`config.mk`:
```
export PLATFORM = ihp-sg13g2
export DESIGN_NAME = add_sub_multicycle
export DESIGN_NICKNAME = d
export VERILOG_FILES = /design/src/rtl/add_sub_multicycle.sv
export SDC_FILE = /design/constraint.sdc
export NUM_CORES = 1
export LEC_CHECK = 0
export BUFFER_PORTS_ARGS = -buffer_cell sg13g2_buf_4
export CAP_MARGIN = 5
export CORE_ASPECT_RATIO = 0.75
export CORE_MARGIN = 20
export CORE_UTILIZATION = 40
export DETAILED_ROUTE_END_ITERATION = 10
export GPL_TIMING_DRIVEN = 0
export MAX_ROUTING_LAYER = Metal4
export PLACE_DENSITY_LB_ADDON = 0.2
export SLEW_MARGIN = 20
export SYNTH_ARGS = -nofsm -noshare
export SYNTH_HDL_FRONTEND = slang
export SYNTH_SLANG_ARGS = --single-unit
```
`constraint.sdc`:
```
create_clock -name clk -period 1.9 [get_ports clk]
set_input_delay 0.38 -clock clk [delete_from_list [all_inputs] [get_ports clk]]
set_output_delay 0.38 -clock clk [all_outputs]
set_load 0.1 [all_outputs]
```
`src/rtl/add_sub_multicycle.sv`:
```
// Multi-cycle two's complement adder/subtractor.
// The operation is latched on start and processed CHUNK bits per cycle,
// LSB slice first, through a single CHUNK-bit adder with a carry register.
// Final result and flags are registered on entry to DONE; optional
// saturation clamps the result on signed overflow.
//
// Handshake: start is sampled only while idle (busy=0); a request seen while
// busy is dropped, never queued. done is a one-cycle pulse that marks Sum and
// the flags as valid; they hold that value until the next done pulse.
module add_sub_multicycle #(
  parameter int WIDTH = 16,
  parameter int CHUNK = 4
) (
  input  logic             clk,
  input  logic             rst_n,
  input  logic             start,
  input  logic [WIDTH-1:0] A,
  input  logic [WIDTH-1:0] B,
  input  logic             sub,
  input  logic             sat,
  output logic             busy,
  output logic             done,
  output logic [WIDTH-1:0] Sum,
  output logic             ovfl,
  output logic             neg,
  output logic             zero,
  output logic             cout,
  output logic [1:0]       state_dbg
);

  localparam int N     = WIDTH / CHUNK;
  localparam int IDX_W = (N > 1) ? $clog2(N) : 1;
  localparam logic [IDX_W-1:0] LAST_IDX = IDX_W'(N - 1);
  localparam logic [WIDTH-1:0] SAT_MAX  = {1'b0, {(WIDTH-1){1'b1}}};
  localparam logic [WIDTH-1:0] SAT_MIN  = {1'b1, {(WIDTH-1){1'b0}}};

  typedef enum logic [1:0] {
    IDLE = 2'd0,
    RUN  = 2'd1,
    DONE = 2'd2
  } state_t;

  state_t state, state_next;

  // Latched operands: b_q already holds B inverted for subtraction, and the
  // carry register is seeded with sub, so RUN only ever adds.
  logic [WIDTH-1:0] a_q;
  logic [WIDTH-1:0] b_q;
  logic             sat_q;
  logic             carry;
  logic [IDX_W-1:0] idx;
  logic [WIDTH-1:0] part;

  logic             accept;
  logic             last;
  logic [31:0]      shamt;
  logic [CHUNK-1:0] slice_a;
  logic [CHUNK-1:0] slice_b;
  logic [CHUNK:0]   slice_sum;
  logic [WIDTH-1:0] raw;
  logic             ovfl_c;
  logic [WIDTH-1:0] sum_c;

  assign accept    = (state == IDLE) && start;
  assign last      = (idx == LAST_IDX);
  assign busy      = (state != IDLE);
  assign done      = (state == DONE);
  assign state_dbg = state;

  // State register
  always_ff @(posedge clk or negedge rst_n) begin
    if (!rst_n) begin
      state <= IDLE;
    end else begin
      state <= state_next;
    end
  end

  // Next-state logic
  always_comb begin
    state_next = state;
    case (state)
      IDLE:    if (start) state_next = RUN;
      RUN:     if (last) state_next = DONE;
      DONE:    state_next = IDLE;
      default: state_next = IDLE;
    endcase
  end

  // Current slice add and the final result/flags it would produce
  always_comb begin
    shamt     = 32'(idx) * 32'(CHUNK);
    slice_a   = CHUNK'(a_q >> shamt);
    slice_b   = CHUNK'(b_q >> shamt);
    slice_sum = {1'b0, slice_a} + {1'b0, slice_b} + {{CHUNK{1'b0}}, carry};
    // part has zeros above the slices already done, so OR-ing places the slice
    raw       = part | (WIDTH'(slice_sum[CHUNK-1:0]) << shamt);
    ovfl_c    = (a_q[WIDTH-1] == b_q[WIDTH-1]) && (raw[WIDTH-1] != a_q[WIDTH-1]);
    sum_c     = raw;
    if (sat_q && ovfl_c) begin
      sum_c = a_q[WIDTH-1] ? SAT_MIN : SAT_MAX;
    end
  end

  // Operand latch, slice accumulation and result/flag registers
  always_ff @(posedge clk or negedge rst_n) begin
    if (!rst_n) begin
      a_q   <= '0;
      b_q   <= '0;
      sat_q <= 1'b0;
      carry <= 1'b0;
      idx   <= '0;
      part  <= '0;
      Sum   <= '0;
      ovfl  <= 1'b0;
      neg   <= 1'b0;
      zero  <= 1'b0;
      cout  <= 1'b0;
    end else if (accept) begin
      a_q   <= A;
      b_q   <= B ^ {WIDTH{sub}};
      sat_q <= sat;
      carry <= sub;
      idx   <= '0;
      part  <= '0;
    end else if (state == RUN) begin
      part  <= raw;
      carry <= slice_sum[CHUNK];
      if (!last) begin
        idx <= idx + 1'b1;
      end else begin
        Sum  <= sum_c;
        ovfl <= ovfl_c;
        neg  <= sum_c[WIDTH-1];
        zero <= (sum_c == '0);
        cout <= slice_sum[CHUNK];
      end
    end
  end

endmodule

```
`ihp-sg13g2_excerpts/config.mk`:
```
# Some lines of ihp-sg13g2/config.mk
# The design's config.mk overrides what is set with ?=.
export DONT_USE_CELLS += \
sg13g2_lgcp_1 \
sg13g2_sighold \
sg13g2_slgcp_1 \
sg13g2_dfrbp_2
export CORE_MARGIN ?= 17.5
export PLACE_DENSITY ?= 0.65
export MIN_ROUTING_LAYER    ?= Metal2
export MAX_ROUTING_LAYER    ?= Metal5
```
`ihp-sg13g2_excerpts/tech.lef`:
```
# Some lines of ihp-sg13g2/lef/sg13g2_tech.lef
LAYER Metal2
  TYPE ROUTING ;
  DIRECTION VERTICAL ;
  PITCH 0.48 ;
  WIDTH 0.20 ;
END Metal2
LAYER Metal3
  TYPE ROUTING ;
  DIRECTION HORIZONTAL ;
  PITCH 0.42 ;
  WIDTH 0.20 ;
END Metal3
LAYER Metal4
  TYPE ROUTING ;
  DIRECTION VERTICAL ;
  PITCH 0.48 ;
  WIDTH 0.20 ;
END Metal4
LAYER Metal5
  TYPE ROUTING ;
  DIRECTION HORIZONTAL ;
  PITCH 0.42 ;
  WIDTH 0.20 ;
END Metal5
# Some lines of ihp-sg13g2/lef/sg13g2_stdcell.lef
SITE CoreSite
  CLASS CORE ;
  SIZE 0.48 BY 3.78 ;
END CoreSite
```
`ihp-sg13g2_excerpts/setRC.tcl`:
```
# Some lines of ihp-sg13g2/setRC.tcl
# Resistance in kohm and capacitance in pF, per um of wire. Final timing uses extracted values instead.
set_layer_rc -layer Metal2 -resistance 2.53519E-03 -capacitance 1.69121E-04
set_layer_rc -layer Metal3 -resistance 1.54329E-03 -capacitance 1.82832E-04
set_layer_rc -layer Metal4 -resistance 6.31424E-04 -capacitance 1.66454E-04
set_layer_rc -layer Metal5 -resistance 6.84051E-04 -capacitance 8.57431E-05
set_wire_rc -signal -resistance 2.07259E-03 -capacitance 1.73072E-04
set_wire_rc -clock -resistance 2.48603E-03 -capacitance 1.44812E-04
```
`ihp-sg13g2_excerpts/cells.lib`:
```
/* An excerpt, not the whole library; the values are those that the flow read. Cells: for some kinds
   of gate, the type with the most total area after synthesis of run 1. It also covers part of the
   worst setup path after layout of run 1. Some of that path's arcs have their delay table, in full.
   Of an arc's conditions, only those that set its delay on the path are kept. The other tables are
   samples, cut to their first index points. Everything else is left out. */
/* ihp-sg13g2/lib/sg13g2_stdcell_typ_1p20V_25C.lib */
library (sg13g2_stdcell_typ_1p20V_25C) {
  delay_model : table_lookup;
  capacitive_load_unit (1,pf);
  leakage_power_unit : "1pW";
  time_unit : "1ns";
  voltage_unit : "1V";
  nom_temperature : 25;
  nom_voltage : 1.2;
  operating_conditions (sg13g2_stdcell_typ_1p20V_25C) {
    process : 1;
    temperature : 25;
    voltage : 1.2;
  }
  power_lut_template (POWER_7x7ds1) {
    variable_1 : input_transition_time;
    variable_2 : total_output_net_capacitance;
  }
  lu_table_template (TIMING_DELAY_7x7ds1) {
    variable_1 : input_net_transition;
    variable_2 : total_output_net_capacitance;
  }
  power_lut_template (passive_POWER_7x1ds1) {
    variable_1 : input_transition_time;
  }
  cell (sg13g2_a221oi_1) {
    area : 14.5152;
    pin (Y) {
      direction : "output";
      function : "!((A1*A2)+(B1*B2)+C1)";
      timing () {
        related_pin : "B2";
        timing_sense : negative_unate;
        timing_type : combinational;
        when : "(A1 * !A2 * B1 * !C1)";
        cell_rise (TIMING_DELAY_7x7ds1) {
          index_1 ("0.0186, 0.0966, 0.174, 0.3294, 0.6408, 1.263, 2.5074");
          index_2 ("0.001, 0.0234, 0.039, 0.0648, 0.108, 0.18, 0.3");
          values ( \
            "0.107336, 0.3069, 0.444153, 0.670791, 1.05023, 1.68157, 2.73412", \
            "0.136267, 0.33759, 0.475176, 0.70241, 1.08132, 1.71433, 2.76564", \
            "0.157489, 0.364341, 0.502094, 0.729024, 1.10886, 1.74051, 2.79396", \
            "0.190059, 0.415989, 0.55627, 0.784059, 1.16386, 1.79589, 2.8489", \
            "0.23475, 0.5061, 0.657984, 0.894278, 1.27707, 1.90975, 2.9628", \
            "0.292029, 0.639331, 0.81966, 1.08393, 1.48967, 2.13348, 3.18669", \
            "0.375875, 0.83052, 1.06028, 1.38107, 1.84952, 2.54799, 3.6347" \
          );
        }
      }
    }
    pin (A1) {
      direction : "input";
      capacitance : 0.00296655;
      rise_capacitance : 0.00294125;
      fall_capacitance : 0.00299185;
    }
    pin (A2) {
      direction : "input";
      capacitance : 0.00300247;
      rise_capacitance : 0.00305076;
      fall_capacitance : 0.00295419;
    }
    pin (B1) {
      direction : "input";
      capacitance : 0.00292453;
      rise_capacitance : 0.00291621;
      fall_capacitance : 0.00293285;
    }
    pin (B2) {
      direction : "input";
      capacitance : 0.00302059;
      rise_capacitance : 0.00308525;
      fall_capacitance : 0.00295594;
    }
    pin (C1) {
      direction : "input";
      capacitance : 0.0028559;
      rise_capacitance : 0.00293337;
      fall_capacitance : 0.00277843;
    }
  }
  cell (sg13g2_dfrbpq_1) {
    area : 48.9888;
    cell_leakage_power : 510.516;
    pin (Q) {
      direction : "output";
      function : "IQ";
    }
    pin (CLK) {
      direction : "input";
      capacitance : 0.00276968;
      rise_capacitance : 0.00296935;
      fall_capacitance : 0.00253673;
      internal_power () {
        rise_power (passive_POWER_7x1ds1) {
          index_1 ("0.0186, 0.0966");
          values ( \
            "0.0110468, 0.0106605" \
          );
        }
      }
    }
    pin (D) {
      direction : "input";
      capacitance : 0.00141962;
      rise_capacitance : 0.00140953;
      fall_capacitance : 0.00142972;
    }
    pin (RESET_B) {
      direction : "input";
      capacitance : 0.00508666;
      rise_capacitance : 0.00509659;
      fall_capacitance : 0.00507838;
    }
    ff (IQ,IQN) {
      clear : "RESET_B'";
      clocked_on : "CLK";
      next_state : "D";
    }
  }
  cell (sg13g2_mux2_1) {
    area : 18.144;
    cell_leakage_power : 246.339;
    pin (X) {
      direction : "output";
      function : "(!S*A0)+(S*A1)";
    }
    pin (A0) {
      direction : "input";
      capacitance : 0.00278055;
      rise_capacitance : 0.00282301;
      fall_capacitance : 0.00273808;
    }
    pin (A1) {
      direction : "input";
      capacitance : 0.00288461;
      rise_capacitance : 0.0029269;
      fall_capacitance : 0.00284232;
    }
    pin (S) {
      direction : "input";
      capacitance : 0.00505031;
      rise_capacitance : 0.00509659;
      fall_capacitance : 0.00500403;
    }
  }
  cell (sg13g2_mux4_1) {
    area : 38.1024;
    pin (X) {
      direction : "output";
      function : "(A0*(!S0*!S1))+(A1*(S0*!S1))+(A2*(!S0*S1))+(A3*(S0*S1))";
      timing () {
        related_pin : "S0";
        timing_sense : negative_unate;
        timing_type : combinational;
        when : "(A2 * !A3 * S1)";
        cell_fall (TIMING_DELAY_7x7ds1) {
          index_1 ("0.0186, 0.0966, 0.174, 0.3294, 0.6408, 1.263, 2.5074");
          index_2 ("0.001, 0.0234, 0.039, 0.0648, 0.108, 0.18, 0.3");
          values ( \
            "0.194835, 0.275779, 0.316005, 0.376246, 0.473544, 0.633285, 0.898353", \
            "0.234428, 0.315231, 0.355565, 0.416041, 0.513167, 0.672991, 0.938279", \
            "0.259685, 0.3404, 0.380296, 0.440952, 0.538142, 0.697789, 0.963171", \
            "0.296848, 0.377372, 0.417106, 0.477745, 0.574825, 0.734406, 0.999884", \
            "0.352369, 0.433161, 0.472763, 0.533236, 0.630368, 0.789764, 1.05485", \
            "0.432988, 0.514317, 0.554269, 0.61458, 0.711835, 0.871289, 1.13639", \
            "0.545097, 0.628162, 0.66899, 0.729649, 0.827378, 0.987331, 1.25271" \
          );
        }
      }
    }
    pin (A0) {
      direction : "input";
      capacitance : 0.0027824;
      rise_capacitance : 0.00282588;
      fall_capacitance : 0.00273892;
    }
    pin (A1) {
      direction : "input";
      capacitance : 0.00275974;
      rise_capacitance : 0.00280055;
      fall_capacitance : 0.00271894;
    }
    pin (A2) {
      direction : "input";
      capacitance : 0.00278105;
      rise_capacitance : 0.0028228;
      fall_capacitance : 0.0027393;
    }
    pin (A3) {
      direction : "input";
      capacitance : 0.00284281;
      rise_capacitance : 0.00288339;
      fall_capacitance : 0.00280222;
    }
    pin (S0) {
      direction : "input";
      capacitance : 0.00824878;
      rise_capacitance : 0.00983066;
      fall_capacitance : 0.0066669;
    }
    pin (S1) {
      direction : "input";
      capacitance : 0.00501805;
      rise_capacitance : 0.0050733;
      fall_capacitance : 0.0049628;
    }
  }
  cell (sg13g2_nand4_1) {
    area : 10.8864;
    pin (Y) {
      direction : "output";
      function : "!(A*B*C*D)";
      timing () {
        related_pin : "D";
        timing_sense : negative_unate;
        timing_type : combinational;
        cell_fall (TIMING_DELAY_7x7ds1) {
          index_1 ("0.0186, 0.0966, 0.174, 0.3294, 0.6408, 1.263, 2.5074");
          index_2 ("0.001, 0.0234, 0.039, 0.0648, 0.108, 0.18, 0.3");
          values ( \
            "0.0829563, 0.26089, 0.383439, 0.585524, 0.924268, 1.4886, 2.429", \
            "0.108794, 0.289985, 0.412895, 0.615797, 0.954387, 1.51909, 2.45905", \
            "0.1265, 0.313436, 0.436884, 0.639755, 0.978807, 1.54337, 2.48389", \
            "0.15249, 0.354015, 0.480567, 0.684932, 1.02435, 1.58912, 2.53059", \
            "0.187634, 0.422377, 0.557601, 0.77073, 1.11463, 1.68012, 2.62139", \
            "0.228723, 0.531543, 0.685669, 0.918641, 1.28188, 1.86062, 2.80524", \
            "0.284925, 0.693449, 0.885356, 1.15815, 1.56272, 2.18255, 3.1595" \
          );
        }
      }
    }
    pin (A) {
      direction : "input";
      capacitance : 0.00287103;
      rise_capacitance : 0.00290247;
      fall_capacitance : 0.00283958;
    }
    pin (B) {
      direction : "input";
      capacitance : 0.00301034;
      rise_capacitance : 0.00310698;
      fall_capacitance : 0.00291369;
    }
    pin (C) {
      direction : "input";
      capacitance : 0.00302907;
      rise_capacitance : 0.00313842;
      fall_capacitance : 0.00291972;
    }
    pin (D) {
      direction : "input";
      capacitance : 0.00299934;
      rise_capacitance : 0.00312127;
      fall_capacitance : 0.00287742;
    }
  }
  cell (sg13g2_o21ai_1) {
    area : 9.072;
    cell_leakage_power : 126.64;
    pin (Y) {
      direction : "output";
      function : "!((A1+A2)*B1)";
      internal_power () {
        related_pin : "B1";
        rise_power (POWER_7x7ds1) {
          index_1 ("0.0186, 0.0966, 0.174");
          index_2 ("0.001, 0.0234");
          values ( \
            "0.00172614, 0.00224959", \
            "0.00156982, 0.00200902", \
            "0.00172095, 0.00186158" \
          );
        }
      }
    }
    pin (A1) {
      direction : "input";
      capacitance : 0.00337155;
      rise_capacitance : 0.00346418;
      fall_capacitance : 0.00327892;
    }
    pin (A2) {
      direction : "input";
      capacitance : 0.0033406;
      rise_capacitance : 0.00352754;
      fall_capacitance : 0.00315366;
    }
    pin (B1) {
      direction : "input";
      capacitance : 0.00320963;
      rise_capacitance : 0.00329962;
      fall_capacitance : 0.00311964;
    }
  }
  cell (sg13g2_xnor2_1) {
    area : 14.5152;
    cell_leakage_power : 194.767;
    pin (Y) {
      direction : "output";
      function : "!(A^B)";
    }
    pin (A) {
      direction : "input";
      capacitance : 0.00562179;
      rise_capacitance : 0.00565498;
      fall_capacitance : 0.0055886;
    }
    pin (B) {
      direction : "input";
      capacitance : 0.00508831;
      rise_capacitance : 0.00510961;
      fall_capacitance : 0.00506701;
    }
  }
}
```
# Use of the excerpt's cells after synthesis of run 1
[synth_cells_by_type] lib_cell="dfrbpq_1" count=73 area_um2=3576.2
[synth_cells_by_type] lib_cell="o21ai_1" count=41 area_um2=372.0
[synth_cells_by_type] lib_cell="mux2_1" count=19 area_um2=344.7
[synth_cells_by_type] lib_cell="mux4_1" count=8 area_um2=304.8
[synth_cells_by_type] lib_cell="xnor2_1" count=21 area_um2=304.8
[synth_cells_by_type] lib_cell="a221oi_1" count=5 area_um2=72.6
[synth_cells_by_type] lib_cell="nand4_1" count=3 area_um2=32.7
[synth_cells_by_type] lib_cell="other types (22)" count=201 area_um2=1833.8
[synth_cells_by_type] lib_cell="all cells" count=371 area_um2=6841.6

# Cell delays on the worst setup path of the routed design of run 1
# Extracted parasitics: loads include the wires, and delays are computed at the effective capacitance, not at the whole load.
[layout_launch] path_type="reg2reg" launch_clk_at_ns=0.2906
[layout_arcs] lib_cell="dfrbpq_2" pins="CLK to Q" edge_in_out="rise to rise" input_wire_delay_ns=0.0000 input_transition_ns=0.0268 load_cap_pF=0.0183 cell_delay_ns=0.1985 t_out_ns=0.4891
[layout_arcs] lib_cell="buf_16" pins="A to X" edge_in_out="rise to rise" input_wire_delay_ns=0.0002 input_transition_ns=0.0497 load_cap_pF=0.0879 cell_delay_ns=0.0872 t_out_ns=0.5765
[layout_arcs] lib_cell="mux4_1" pins="S0 to X" edge_in_out="rise to fall" input_wire_delay_ns=0.0024 input_transition_ns=0.0357 load_cap_pF=0.0195 cell_delay_ns=0.2701 t_out_ns=0.8490
[layout_arcs] lib_cell="o21ai_1" pins="A2 to Y" edge_in_out="fall to rise" input_wire_delay_ns=0.0004 input_transition_ns=0.0919 load_cap_pF=0.0041 cell_delay_ns=0.1087 t_out_ns=0.9581
[layout_arcs] lib_cell="buf_2" pins="A to X" edge_in_out="rise to rise" input_wire_delay_ns=0.0000 input_transition_ns=0.0849 load_cap_pF=0.0231 cell_delay_ns=0.1220 t_out_ns=1.0802
[layout_arcs] lib_cell="a21oi_2" pins="A2 to Y" edge_in_out="rise to fall" input_wire_delay_ns=0.0003 input_transition_ns=0.0582 load_cap_pF=0.0117 cell_delay_ns=0.0786 t_out_ns=1.1592
[layout_arcs] lib_cell="a221oi_1" pins="B2 to Y" edge_in_out="fall to rise" input_wire_delay_ns=0.0001 input_transition_ns=0.0643 load_cap_pF=0.0075 cell_delay_ns=0.1821 t_out_ns=1.3413
[layout_arcs] lib_cell="buf_1" pins="A to X" edge_in_out="rise to rise" input_wire_delay_ns=0.0001 input_transition_ns=0.1585 load_cap_pF=0.0081 cell_delay_ns=0.1207 t_out_ns=1.4621
[layout_arcs] lib_cell="nand4_1" pins="D to Y" edge_in_out="rise to fall" input_wire_delay_ns=0.0001 input_transition_ns=0.0457 load_cap_pF=0.0054 cell_delay_ns=0.1272 t_out_ns=1.5894
[layout_arcs] lib_cell="buf_2" pins="A to X" edge_in_out="fall to fall" input_wire_delay_ns=0.0000 input_transition_ns=0.1182 load_cap_pF=0.0170 cell_delay_ns=0.1260 t_out_ns=1.7154
[layout_arcs] lib_cell="buf_8" pins="A to X" edge_in_out="fall to fall" input_wire_delay_ns=0.0003 input_transition_ns=0.0405 load_cap_pF=0.0226 cell_delay_ns=0.0811 t_out_ns=1.7967
[layout_arcs] lib_cell="buf_16" pins="A to X" edge_in_out="fall to fall" input_wire_delay_ns=0.0002 input_transition_ns=0.0244 load_cap_pF=0.0390 cell_delay_ns=0.0725 t_out_ns=1.8694
[layout_arcs] lib_cell="a22oi_1" pins="B1 to Y" edge_in_out="fall to rise" input_wire_delay_ns=0.0007 input_transition_ns=0.0232 load_cap_pF=0.0048 cell_delay_ns=0.0814 t_out_ns=1.9515
[layout_arcs] lib_cell="o21ai_1" pins="A2 to Y" edge_in_out="rise to fall" input_wire_delay_ns=0.0000 input_transition_ns=0.0792 load_cap_pF=0.0051 cell_delay_ns=0.0764 t_out_ns=2.0280
[layout_capture] t_arrival_ns=2.0280 required_ns=2.0659 path_slack_ns=0.0379

==> results by group, run 1 <==
Clock tree
  • CTS root buf: buf_8
  • # H-tree levels: 4
  • CTS Sinks: 73
  • Longest Clk Path Bufs: 2
  • Latest clock arrival within the worst-skew pair: 0.29 ns
  • Post-cts hold buffer count: 0
  • TritonCTS clock tree: built
  • Clk slew on worst S/H paths: 0.03 ns
  • CTS buffer count: 17

Synth
  • Most instantiated library cell after synthesis: dfrbpq_1
  • Count of yosys warnings during synthesis: 1
  • Synth unique cells: 29
  • Post-synth top cells: 73 x dfrbpq_1, 41 x o21ai_1, 39 x nand2_1
  • Simple-Gate Fraction of Synth Area: 0.141
  • Mux share of post-synthesis cell area: 0.0949
  • Post-Syn Nets: 408
  • Yosys top cell area share: 0.523
  • Post-synthesis xor/xnor area fraction: 0.0488
  • Compound-gate portion of the synthesized area: 0.148
  • Number of synthesized register bits: 73
  • Largest family of logic cells by synthesized area: compound AO/OA/AOI/OAI gates
  • Synthesized cell area: 6840 um^2
  • Post-synth top area cell: dfrbpq_1
  • Mean Syn Cell Area: 18.4 um^2
  • Primary FF master, synth: dfrbpq_1
  • Synth Instances: 371
  • Seq/Total Area, Yosys: 0.523
  • Synth top area cells: dfrbpq_1 52%, o21ai_1 5.4%, mux2_1 5.0%

STA
  • Final Max Slew Viols: 0
  • Period utilization: 0.980
  • Pins over their fanout limit: 1
  • Rel. slew slack: 0.868
  • Setup Skew: 0.00292 ns
  • Fmax: 537 MHz
  • Min Tclk post-route: 1.86 ns
  • Final setup TNS: 0 ns
  • Final-report hold violation count: 0
  • Setup Viol. Count Final: 0
  • RSZ-0062 raised after global routing: yes
  • Worst Tran Pin Value: 0.331 ns

Detailed routing
  • # DRC: 0
  • Iter 0 DRT Violations: 105
  • Antenna-violating nets left: 0
  • Routed wire length per instance: 28.9 um
  • DR vias/cell: 6.22
  • Vias after detailed routing: 3173
  • Routed wire length: 14.7 mm
  • Pre-antenna DRT Iters: 4

Setup path
  • Critical Path RT: 2.07 ns
  • CP Capture Type: flip-flop
  • CP Launch Type: flip-flop
  • Reg2Reg Depth: 13
  • CP Class: flip-flop to flip-flop
  • CP Data Arrival Time: 2.03 ns
  • Crit Path Max Fanout: 8

Hold path
  • Worst hold path class: primary input to flip-flop
  • WHS Path Cells: 3

Placed design
  • Port bufs: 59
  • Dpl hpwl: 11.1 mm
  • Post-Place Cell Area: 7920 um^2
  • GPL Wtd Cong: 0.627

Floorplan
  • I/O pins: 61
  • Tap Count: 0
  • DIE WIDTH: 191 um
  • Core ar.: 16500 um^2
  • Die ar.: 29300 um^2
  • Std-Cell Rows: 29
  • Starting density of the core: 0.414
  • Die Y: 153 um

Layout
  • Multi-input combinational cell area: 2970 um^2
  • Design area: 9040 um^2
  • N_diodes: 0
  • FILL cells: 898
  • Proportion of layout cells with a drive suffix above 1: 0.192
  • Register area: 3580 um^2
  • Post-layout nets: 542
  • P&R area growth vs syn: 32.1%

Status
  • Failing checks: fanout limit
  • Status: complete, but fails checks

Global routing
  • Gr ovfl total: 0
  • Global-route wire length before repair: 22.6 mm
  • Largest net degree at the start of global routing: 17
  • Gr usage total: 0.0949
  • Antenna violations before repair: 0
  • Number of global-route vias before repair: 3407

Run
  • Max cap viols: 0
==> final cells by class <==
type                       instances  area share
buffer                            23      0.0283
clock buffer                      17      0.0829
clock inverter                     7     0.00421
inverter                          14     0.00863
multi-input combinational        260       0.329
sequential                        73       0.396
timing repair buffer             116       0.151
==> critical path, cell delays in order (launching register included) <==
cell      delay, ns
dfrbpq_2       0.20
buf_16         0.09
mux4_1         0.27
o21ai_1        0.11
buf_2          0.12
a21oi_2        0.08
a221oi_1       0.18
buf_1          0.12
nand4_1        0.13
buf_2          0.13
buf_8          0.08
buf_16         0.07
a22oi_1        0.08
o21ai_1        0.08
==> timing repair <==
item | in CTS | in global routing
setup buffers | 20 | 9
pin swaps | 8 | 11
endpoints found under the setup margin | 22 | 18
gates resized for setup | 13 | 13
==> cell usage in the layout, fill, tap and decap left out, drive strengths merged <==
master / Yosys / routed
and4: 2 / 2
o21ai: 41 / 41
nor4: 7 / 7
dfrbpq: 73 / 73
nor2b: 5 / 5
xor2: 2 / 2
nand2: 39 / 39
and2: 15 / 15
a22oi: 14 / 14
mux4: 8 / 8
nand4: 3 / 3
nand3: 4 / 4
or2: 2 / 2
nor3: 6 / 6
a21oi: 19 / 19
nand2b: 2 / 2
mux2: 19 / 19
inv: 14 / 21
nor2: 20 / 20
buf: 24 / 156
xnor2: 21 / 21
a221oi: 5 / 5
or4: 2 / 2
a21o: 19 / 19
and3: 5 / 5
==> routing by layer <==
layer | vias to the layer above | wire length, um | global-route usage
Metal3 | 72 | 7330 | 0.123
Metal2 | 1454 | 7130 | 0.153
Metal5 | - | 0 | -
Metal4 | 0 | 248 | 0
Metal1 | 1647 | - | -
==> logic make-up (layout without fill, tap and decap cells) <==
| logic type | Yosys count | after routing |
|---|---|---|
| xor gates and xnor gates | 23 | 23 |
| AOI/OAI and AO/OA | 98 | 98 |
| and+or+nand+nor | 112 | 112 |
| buffers and inverters | 38 | 177 |
| DFF | 73 | 73 |
| muxes | 27 | 27 |
==> path summary, 6_finish.rpt <==
kind                        start  slack, ns        to
hold / removal              A[15]       0.25   a_q[15]
setup reg to reg           idx[0]       0.04    Sum[1]
max in group asynchronous   rst_n       0.86   part[8]
min in group asynchronous   rst_n       0.48  part[10]
setup / recovery           idx[0]       0.04    Sum[1]
hold reg to reg            b_q[4]       0.28    b_q[4]
==> per-stage QoR <==
step | hold slack [ns] | utilization | std cells | setup WS [ns]
finish | 0.251 | 0.547 | 510 | 0.0379
global route | 0.234 | 0.547 | 510 | -0.0852
CTS | 0.236 | 0.539 | 503 | -0.00537
detailed placement | 0.277 | 0.479 | 460 | -0.532
global placement | 0.272 | 0.466 | 430 | -0.196
floorplan | 0.260 | - | 371 | 0.135
==> state kept, by name, summed over array words and instances (netlist names) <==
register and count:
zero 1, ovfl 1, a_q 16, sat_q 1, state_dbg 2, idx 2
cout 1, Sum 16, part 16, b_q 16, carry 1
Power of run 1 is not shown: default switching activity piles up to over one toggle a cycle in this logic, so the estimate is an artifact.
==> run 2: changes to the inputs <==
PLACE_DENSITY_LB_ADDON = unset   (was 0.2)
==> run 2 against run 1 <==
  * The run ends with fanout limit, setup timing unresolved
  * Critical path depth is the same
  * Worst setup slack lost 0.060 ns
  * Non-clock buffer count grew 7
  * Largest cell class unchanged
  * Critical endpoint unchanged
  * Clock skew grew 0.0090 ns
  * Via count grew 0.35%
  * Final area grew 0.30%
  * Die area is the same
==> results by group, run 2 (synthesized netlist as in run 1, its figures left out) <==
Status
  • Status: complete, but fails checks
  • Failing checks: fanout limit, setup timing

Detailed routing
  • WL Metal4: 316 um
  • Routed wire length per instance: 28.0 um
  • # DRC: 0
  • DR vias/cell: 6.16
  • Pre-antenna DRT Iters: 5
  • Iter 0 DRT Violations: 109
  • Routed wire length: 14.5 mm
  • DR WL Metal3: 7.17 mm
  • DRT Metal2 WL: 7.00 mm
  • Vias after detailed routing: 3184
  • Antenna-violating nets left: 0

Global routing
  • Number of global-route vias before repair: 3376
  • Gr usage total: 0.0931
  • Largest net degree at the start of global routing: 17
  • Antenna violations before repair: 0
  • Gr ovfl total: 0
  • Global-route wire length before repair: 22.1 mm

STA
  • Rel. slew slack: 0.875
  • Setup Skew: 0.0119 ns
  • Worst Tran Pin Value: 0.313 ns
  • Final worst slack: -0.0222 ns
  • Pins over their fanout limit: 1
  • Period utilization: 1.01
  • RSZ-0062 raised after global routing: yes
  • Min Tclk post-route: 1.92 ns
  • Setup Viol. Count Final: 5
  • Final-report hold violation count: 0
  • Final Max Slew Viols: 0
  • Fmax: 520 MHz

Placed design
  • Dpl hpwl: 11.0 mm
  • Port bufs: 59
  • GPL Wtd Cong: 0.632
  • Post-Place Setup Slack: -0.542 ns

Clock tree
  • TritonCTS clock tree: built
  • Post-cts hold buffer count: 0
  • Clk slew on worst S/H paths: 0.03 ns
  • Longest Clk Path Bufs: 2
  • # H-tree levels: 4
  • CTS buffer count: 17
  • CTS root buf: buf_8
  • Latest clock arrival within the worst-skew pair: 0.30 ns
  • CTS Sinks: 73

Setup path
  • Crit Path Max Fanout: 8
  • R2R Path End: Sum[1]
  • Reg2Reg Depth: 13
  • CP Launch Type: flip-flop
  • Critical Path RT: 2.06 ns
  • CP Class: flip-flop to flip-flop
  • Setup slack, reg-to-reg: -0.02 ns
  • Reg2reg start: idx[0]
  • CP Capture Type: flip-flop
  • CP Data Arrival Time: 2.09 ns

Layout
  • P&R area growth vs syn: 32.5%
  • Post-layout nets: 549
  • FILL cells: 866
  • Commonest non-fill, non-tap cells in the layout: 72 x dfrbpq_1, 72 x buf_1, 63 x buf_4, 41 x o21ai_1, 38 x nand2_1
  • Proportion of layout cells with a drive suffix above 1: 0.190
  • N_diodes: 0

Hold path
  • WHS Endpoint: a_q[15]
  • HP Start: A[15]
  • WHS Path Cells: 3
  • Worst hold path class: primary input to flip-flop

Floorplan
  • Die ar.: 29300 um^2
  • Core ar.: 16500 um^2
  • Die Y: 153 um
  • Std-Cell Rows: 29
  • DIE WIDTH: 191 um
  • I/O pins: 61
  • Starting density of the core: 0.414
  • Tap Count: 0

Run
  • Max cap viols: 0
[run 2: cell types whose count changed in the layout (fill, tap and decap cells not counted), sizes merged]
| cell | delta |
|---|---|
| buf | +7 |
[run 2: worst max path at each step]
stage	slack, ns	startpoint	end
2_1_floorplan	0.14	idx[0]	Sum[5]
3_3_place_gp	-0.19	idx[1]	Sum[1]
3_5_place_dp	-0.54	idx[1]	Sum[2]
4_1_cts	0.005	idx[0]	Sum[1]
5_1_grt	-0.14	idx[0]	Sum[1]
6_report	-0.02	idx[0]	Sum[1]
[run 2: metrics by stage]
stage	util	TNS, ns	cell area (um^2)	instances	hold slack [ns]
6_report	0.549	-0.0525	9070	517	0.264
5_1_grt	0.549	-1.46	9070	517	0.236
4_1_cts	0.539	0	8900	502	0.252
3_5_place_dp	0.479	-7.10	7920	460	0.276
3_3_place_gp	0.466	-2.21	7700	430	0.271
2_1_floorplan	-	0	6840	371	0.260
[run 2: repair_timing]
action / 4_1_cts / 5_1_grt
pin swaps: 5 / 12
setup endpoints to repair: 21 / 18
setup buffers: 18 / 17
resized for setup: 14 / 10
[run 2: area by class of cell]
type / count / area, um^2 / area share
sequential: 73 / 3580 / 0.395
multi-input combinational: 260 / 2990 / 0.330
clock buffer: 17 / 749 / 0.0826
clock inverter: 7 / 38.1 / 0.00420
buffer: 23 / 249 / 0.0274
inverter: 14 / 81.6 / 0.00900
timing repair buffer: 123 / 1380 / 0.152
[run 2: worst max-delay path, cell delays in order, from the launching register on]
cell and delay [ns]:
dfrbpq_2 0.20, buf_16 0.09, mux4_1 0.27, xnor2_1 0.20
buf_1 0.13, nor4_1 0.05, o21ai_1 0.13, buf_1 0.12
buf_1 0.08, nand4_1 0.14, buf_4 0.12, buf_8 0.08
a22oi_1 0.09, o21ai_1 0.09
[run 2: per-layer routing]
| metal | share of wire | up-vias | track usage |
|---|---|---|---|
| Metal1 | - | 1662 | - |
| Metal4 | 0.022 | 0 | 0.000306 |
| Metal3 | 0.49 | 82 | 0.122 |
| Metal2 | 0.48 | 1440 | 0.149 |
| Metal5 | 0 | - | - |
Power of run 2 is left out for the same reason.
